File: src/rtl/ram_lsu_master.sv
`default_nettype none
// ============================================================================
// Module   : ram_lsu_master
// Purpose  : Initiator between the core memory stage and a single-port word
//            RAM without byte enables. Turns RV32 byte/half/word loads and
//            stores into RAM accesses. Sub-word stores use read-modify-write.
// Revision : 1.0 - initial release
// ============================================================================
module ram_lsu_master #(
   parameter int          RAM_DEPTH = 1024,
   parameter logic [31:0] BASE_ADDR = 32'h0,
   parameter int          READ_LAT  = 0,
   localparam int         ADDR_W    = $clog2(RAM_DEPTH)
) (
   input  logic              clk,
   input  logic              rst,
   input  logic              req_valid,
   output logic              req_ready,
   input  logic              req_we,
   input  logic [1:0]        req_size,
   input  logic              req_unsigned,
   input  logic [31:0]       req_addr,
   input  logic [31:0]       req_wdata,
   output logic              rsp_valid,
   output logic [31:0]       rsp_rdata,
   output logic              rsp_err,
   output logic [ADDR_W-1:0] ram_addr,
   output logic [31:0]       ram_din,
   output logic              ram_we,
   output logic              ram_regce,
   input  logic [31:0]       ram_dout
);

   localparam int               CNT_W = (READ_LAT > 0) ? $clog2(READ_LAT + 1) : 1;
   localparam logic [CNT_W-1:0] LAT_C = CNT_W'(READ_LAT);
   localparam logic [32:0]      LIMIT = 33'(RAM_DEPTH) << 2;

   typedef enum logic [1:0] {
      S_IDLE = 2'd0,
      S_RD   = 2'd1,
      S_WR   = 2'd2,
      S_RESP = 2'd3
   } state_t;

   state_t             state_q, state_d;
   logic [CNT_W-1:0]   cnt_q, cnt_d;
   logic               we_q, we_d;
   logic [1:0]         size_q, size_d;
   logic               uns_q, uns_d;
   logic [1:0]         lane_q, lane_d;
   logic [31:0]        wdata_q, wdata_d;
   logic [31:0]        rdata_q, rdata_d;
   logic               err_q, err_d;
   logic [ADDR_W-1:0]  ram_addr_q, ram_addr_d;
   logic [31:0]        ram_din_q, ram_din_d;

   logic [31:0]        w_off;
   logic               w_err;
   logic               w_accept;
   logic [4:0]         w_shamt;
   logic [31:0]        w_shifted;
   logic [31:0]        w_load;
   logic [31:0]        w_mask;
   logic [31:0]        w_merged;

   // Request decode: RAM-relative offset, alignment and range checks.
   assign w_off    = req_addr - BASE_ADDR;
   assign w_err    = (req_size == 2'b11) ||
                     ((req_size == 2'b01) && w_off[0]) ||
                     ((req_size == 2'b10) && (w_off[1:0] != 2'b00)) ||
                     ({1'b0, w_off} >= LIMIT);
   assign w_accept = req_valid && req_ready;

   // Little-endian lane handling; for halves lane_q[0] is always 0.
   assign w_shamt   = {lane_q, 3'b000};
   assign w_shifted = ram_dout >> w_shamt;
   assign w_mask    = ((size_q == 2'b00) ? 32'h0000_00FF : 32'h0000_FFFF) << w_shamt;
   assign w_merged  = (ram_dout & ~w_mask) | ((wdata_q << w_shamt) & w_mask);

   // Load extract with sign or zero extension.
   always_comb begin
      w_load = ram_dout;
      case (size_q)
         2'b00:   w_load = uns_q ? {24'h0, w_shifted[7:0]}
                                 : {{24{w_shifted[7]}}, w_shifted[7:0]};
         2'b01:   w_load = uns_q ? {16'h0, w_shifted[15:0]}
                                 : {{16{w_shifted[15]}}, w_shifted[15:0]};
         default: w_load = ram_dout;
      endcase
   end

   // Next-state and datapath next values.
   always_comb begin
      state_d    = state_q;
      cnt_d      = cnt_q;
      we_d       = we_q;
      size_d     = size_q;
      uns_d      = uns_q;
      lane_d     = lane_q;
      wdata_d    = wdata_q;
      rdata_d    = rdata_q;
      err_d      = err_q;
      ram_addr_d = ram_addr_q;
      ram_din_d  = ram_din_q;
      case (state_q)
         S_IDLE: begin
            if (w_accept) begin
               we_d       = req_we;
               size_d     = req_size;
               uns_d      = req_unsigned;
               lane_d     = w_off[1:0];
               wdata_d    = req_wdata;
               rdata_d    = 32'h0;
               err_d      = w_err;
               cnt_d      = '0;
               ram_addr_d = w_off[ADDR_W+1:2];
               if (w_err) begin
                  state_d = S_RESP;
               end else if (req_we && (req_size == 2'b10)) begin
                  ram_din_d = req_wdata;
                  state_d   = S_WR;
               end else begin
                  state_d = S_RD;
               end
            end
         end
         S_RD: begin
            // RAM data is valid in the cycle where the counter reaches READ_LAT.
            if (cnt_q == LAT_C) begin
               if (we_q) begin
                  ram_din_d = w_merged;
                  state_d   = S_WR;
               end else begin
                  rdata_d = w_load;
                  state_d = S_RESP;
               end
            end else begin
               cnt_d = cnt_q + 1'b1;
            end
         end
         S_WR:    state_d = S_RESP;
         default: state_d = S_IDLE;
      endcase
   end

   // State and datapath registers with synchronous reset.
   always_ff @(posedge clk) begin
      if (rst) begin
         state_q    <= S_IDLE;
         cnt_q      <= '0;
         we_q       <= 1'b0;
         size_q     <= 2'b00;
         uns_q      <= 1'b0;
         lane_q     <= 2'b00;
         wdata_q    <= 32'h0;
         rdata_q    <= 32'h0;
         err_q      <= 1'b0;
         ram_addr_q <= '0;
         ram_din_q  <= 32'h0;
      end else begin
         state_q    <= state_d;
         cnt_q      <= cnt_d;
         we_q       <= we_d;
         size_q     <= size_d;
         uns_q      <= uns_d;
         lane_q     <= lane_d;
         wdata_q    <= wdata_d;
         rdata_q    <= rdata_d;
         err_q      <= err_d;
         ram_addr_q <= ram_addr_d;
         ram_din_q  <= ram_din_d;
      end
   end

   // Strobes are gated with rst so nothing reaches the RAM on a reset edge.
   assign req_ready = (state_q == S_IDLE) && !rst;
   assign ram_we    = (state_q == S_WR) && !rst;
   assign ram_regce = (state_q == S_RD) && !rst;
   assign rsp_valid = (state_q == S_RESP);
   assign rsp_rdata = rdata_q;
   assign rsp_err   = err_q;
   assign ram_addr  = ram_addr_q;
   assign ram_din   = ram_din_q;

endmodule
`default_nettype wire

File: config.mk
export PLATFORM = ihp-sg13g2
export DESIGN_NAME = ram_lsu_master
export DESIGN_NICKNAME = d
export VERILOG_FILES = /design/src/rtl/ram_lsu_master.sv
export SDC_FILE = /design/constraint.sdc
export NUM_CORES = 1
export LEC_CHECK = 0
export ABC_AREA = 1
export CORE_MARGIN = 22
export CORE_UTILIZATION = 30
export CTS_CLUSTER_DIAMETER = 100
export CTS_CLUSTER_SIZE = 6
export DETAILED_ROUTE_END_ITERATION = 6
export DONT_BUFFER_PORTS = 1
export PLACE_DENSITY = 0.51
export SYNTH_ARGS = -nofsm -noshare
export SYNTH_HDL_FRONTEND = slang
export SYNTH_SLANG_ARGS = --single-unit
File: constraint.sdc
create_clock -name clk -period 1.25 [get_ports clk]
set_input_delay 0.25 -clock clk [delete_from_list [all_inputs] [get_ports clk]]
set_output_delay 0.25 -clock clk [all_outputs]
set_load 0.05 [all_outputs]
==> run metrics <==
status complete, but fails checks; violated checks fanout limit; top cell type's share of synthesized area 43.4%; Worst EP arrival 1.41 ns; Mean Syn Cell Area 12.8 µm²; Synth Cell Area 12100 µm²; # rows 52; Max Root-Sink Buffers 2; final setup TNS 0 ns; Yosys cell types 22; Tot GR Track Use 7.86%; max-slew violation count 0; Worst-Skew Late Latency 0.32 ns; Final min period 1.22 ns; dpl hpwl 29.6 mm; max-fanout violation count 1; wirelength, routed 35.5 mm; Worst Tran Pin Value 0.274 ns; clk_skew 0.0201 ns; PwrDens 871 nW/µm²; Core ar. 39300 µm²; total gr overflow 0; DR WL Metal3 16.3 mm; fin util 37.2%; Nets 1255; hold path cells 1; H-tree depth 4; cts bufs inserted 17; Final Hold Viols 0; io pins 182; peak supply drop 0.0129 V; number of DRC markers in iteration 0 287; YS warnings 1; area grow syn2layout 21.3%; drt via density 5.64; drt wl/cell 30.5 µm; most common cell after layout, fill and taps aside nand2_1; clk slew on worst S/H paths 0.03 ns; synthesized flop and latch total 107; max_slew headroom 89.1%; residual DRC count 0; tap cells 0; CTS Root Cell buf_8; first-pass iteration count of the detailed router 4; area leader, netlist dfrbpq_1; worst reg2reg path depth 11; synth top area cells dfrbpq_1 (43%), nand2_1 (14%), a21oi_1 (8.0%), nand3_1 (7.5%), o21ai_1 (6.6%); share of cells above drive strength 1 9.70%; total power 12.8 mW; initial antenna violation count 0; crit end category flip-flop; Die H 245 µm; RSZ-0062 raised after global routing yes; Max Clk Rate 821 MHz; Setup Crit Path Kind reg2reg; final setup fails 0; vias in the first global route 6628; Final period util 97.4%; register area share after synthesis 43.4%; Static Leak 1590 nW; largest net degree at the start of global routing 39; MaxCap Viol Count 0; die area 59800 µm²; Metal4 routed WL 696 µm; Die Wd 245 µm; GP Congestion 0.508; Gate Count Post-Synth 942; Starting Density 30.7%; min-delay worst type in2reg; CTS tree built; wire length on Metal2 18.5 mm; via count 6570; WP data required 1.44 ns; Post-DRT Antenna Nets 0; port bufs 0; CP Max Fanout 8; first-pass GRT wire length 50.7 mm; CTS sink cnt 107; startpoint type of the worst setup path flip-flop; most frequent cells in the layout nand2_1 (227), tiehi (107), dfrbpq_1 (103); n_diodes 0
[power by group]
part / switching, mW / internal [mW] / total, mW
sequential: 0.928 / 5.44 / 6.36
clock: 1.13 / 2.02 / 3.15
combinational: 1.88 / 1.36 / 3.23
total: 3.93 / 8.82 / 12.8
[cells by family (layout without fill, tap and decap cells)]
family / after synthesis / after routing / synth area share (%)
AOI/OAI and AO/OA: 203 / 203 / 15.4
DFF: 107 / 107 / 43.4
other: 1 / 107 / 0.0601
buffers and inverters: 148 / 265 / 8.91
and+or+nand+nor: 483 / 483 / 32.2
[synthesized netlist by cell type]
cell type and instances:
a221oi_1 1, nor2_1 51, o21ai_1 88, nor2_2 6
nand2b_1 44, a22oi_1 8, nand3b_1 1, buf_4 8
nor3_1 4, buf_8 3, inv_1 76, a21oi_1 106
inv_2 2, nand3_1 100, inv_4 1, dfrbpq_1 107
buf_1 42, buf_2 16, tiehi 1, nor2b_1 44
nand2_2 2, nand2_1 231
[registers in the layout, summed over array words and instances, names as in the netlist]
| signal | flops |
|---|---|
| rsp_rdata | 32 |
| wdata_q | 24 |
| ram_din | 32 |
| lane_q | 2 |
| ram_addr | 10 |
| state_q | 2 |
| rsp_err | 1 |
| uns_q | 1 |
| we_q | 1 |
| size_q | 2 |
[layout make-up]
class	instances	area, µm²
Fill cell	2644	24700
Multi-Input combinational cell	686	5820
Sequential cell	107	5250
Timing Repair Buffer	154	1510
Clock buffer	27	822
Tie cell	107	777
Inverter	79	443
Clock inverter	5	27.2
[final timing paths]
path | end | slack, ns | startpoint
worst max-delay path | ram_din[20]$_SDFFE_PP0P_ | 0.03 | lane_q[0]$_SDFFE_PP0P_
worst min-delay path | we_q$_SDFFE_PP0P_ | 0.004 | rst
worst max register to register | ram_din[20]$_SDFFE_PP0P_ | 0.03 | lane_q[0]$_SDFFE_PP0P_
worst min register to register | wdata_q[21]$_SDFFE_PP0P_ | 0.30 | wdata_q[21]$_SDFFE_PP0P_
[through the flow]
stage,instances,hold WS [ns],area (µm²),setup slack (ns)
after floorplan,1048,0.273,12900,-0.0821
after global placement,1115,0.284,13500,-0.0307
after detailed placement,1115,0.293,13500,-0.0712
after CTS,1149,0.00896,14400,0.00237
after global routing,1165,0.0176,14600,-0.0413
final,1165,0.00377,14600,0.0326
[repair_timing]
| item | CTS | global route |
|---|---|---|
| resized for setup | 5 | 29 |
| setup endpoints to repair | 37 | 65 |
| hold buffers | 0 | 3 |
| endpoints found under the hold margin | 0 | 7 |
| pin swaps | 1 | 9 |
| setup buffers | 2 | 13 |
| cloned | 0 | 0 |
[critical path, cell delays in order (launching register included)]
cell      delay, ns
dfrbpq_2       0.22
buf_2          0.10
nor2_2         0.05
buf_1          0.08
nor2_2         0.15
buf_1          0.11
a21oi_1        0.09
nand2_1        0.05
nand2_1        0.08
nand3_1        0.06
nand2_1        0.05
nor2b_1        0.06
[routing by layer]
layer	share of wire [%]	global-route usage (%)	up-vias
Metal1	-	-	3450
Metal4	2.0	0.0886	2
Metal5	0.065	0	-
Metal2	52	19.2	2986
Metal3	46	12.8	132
Power figures use the tool's default switching activity.
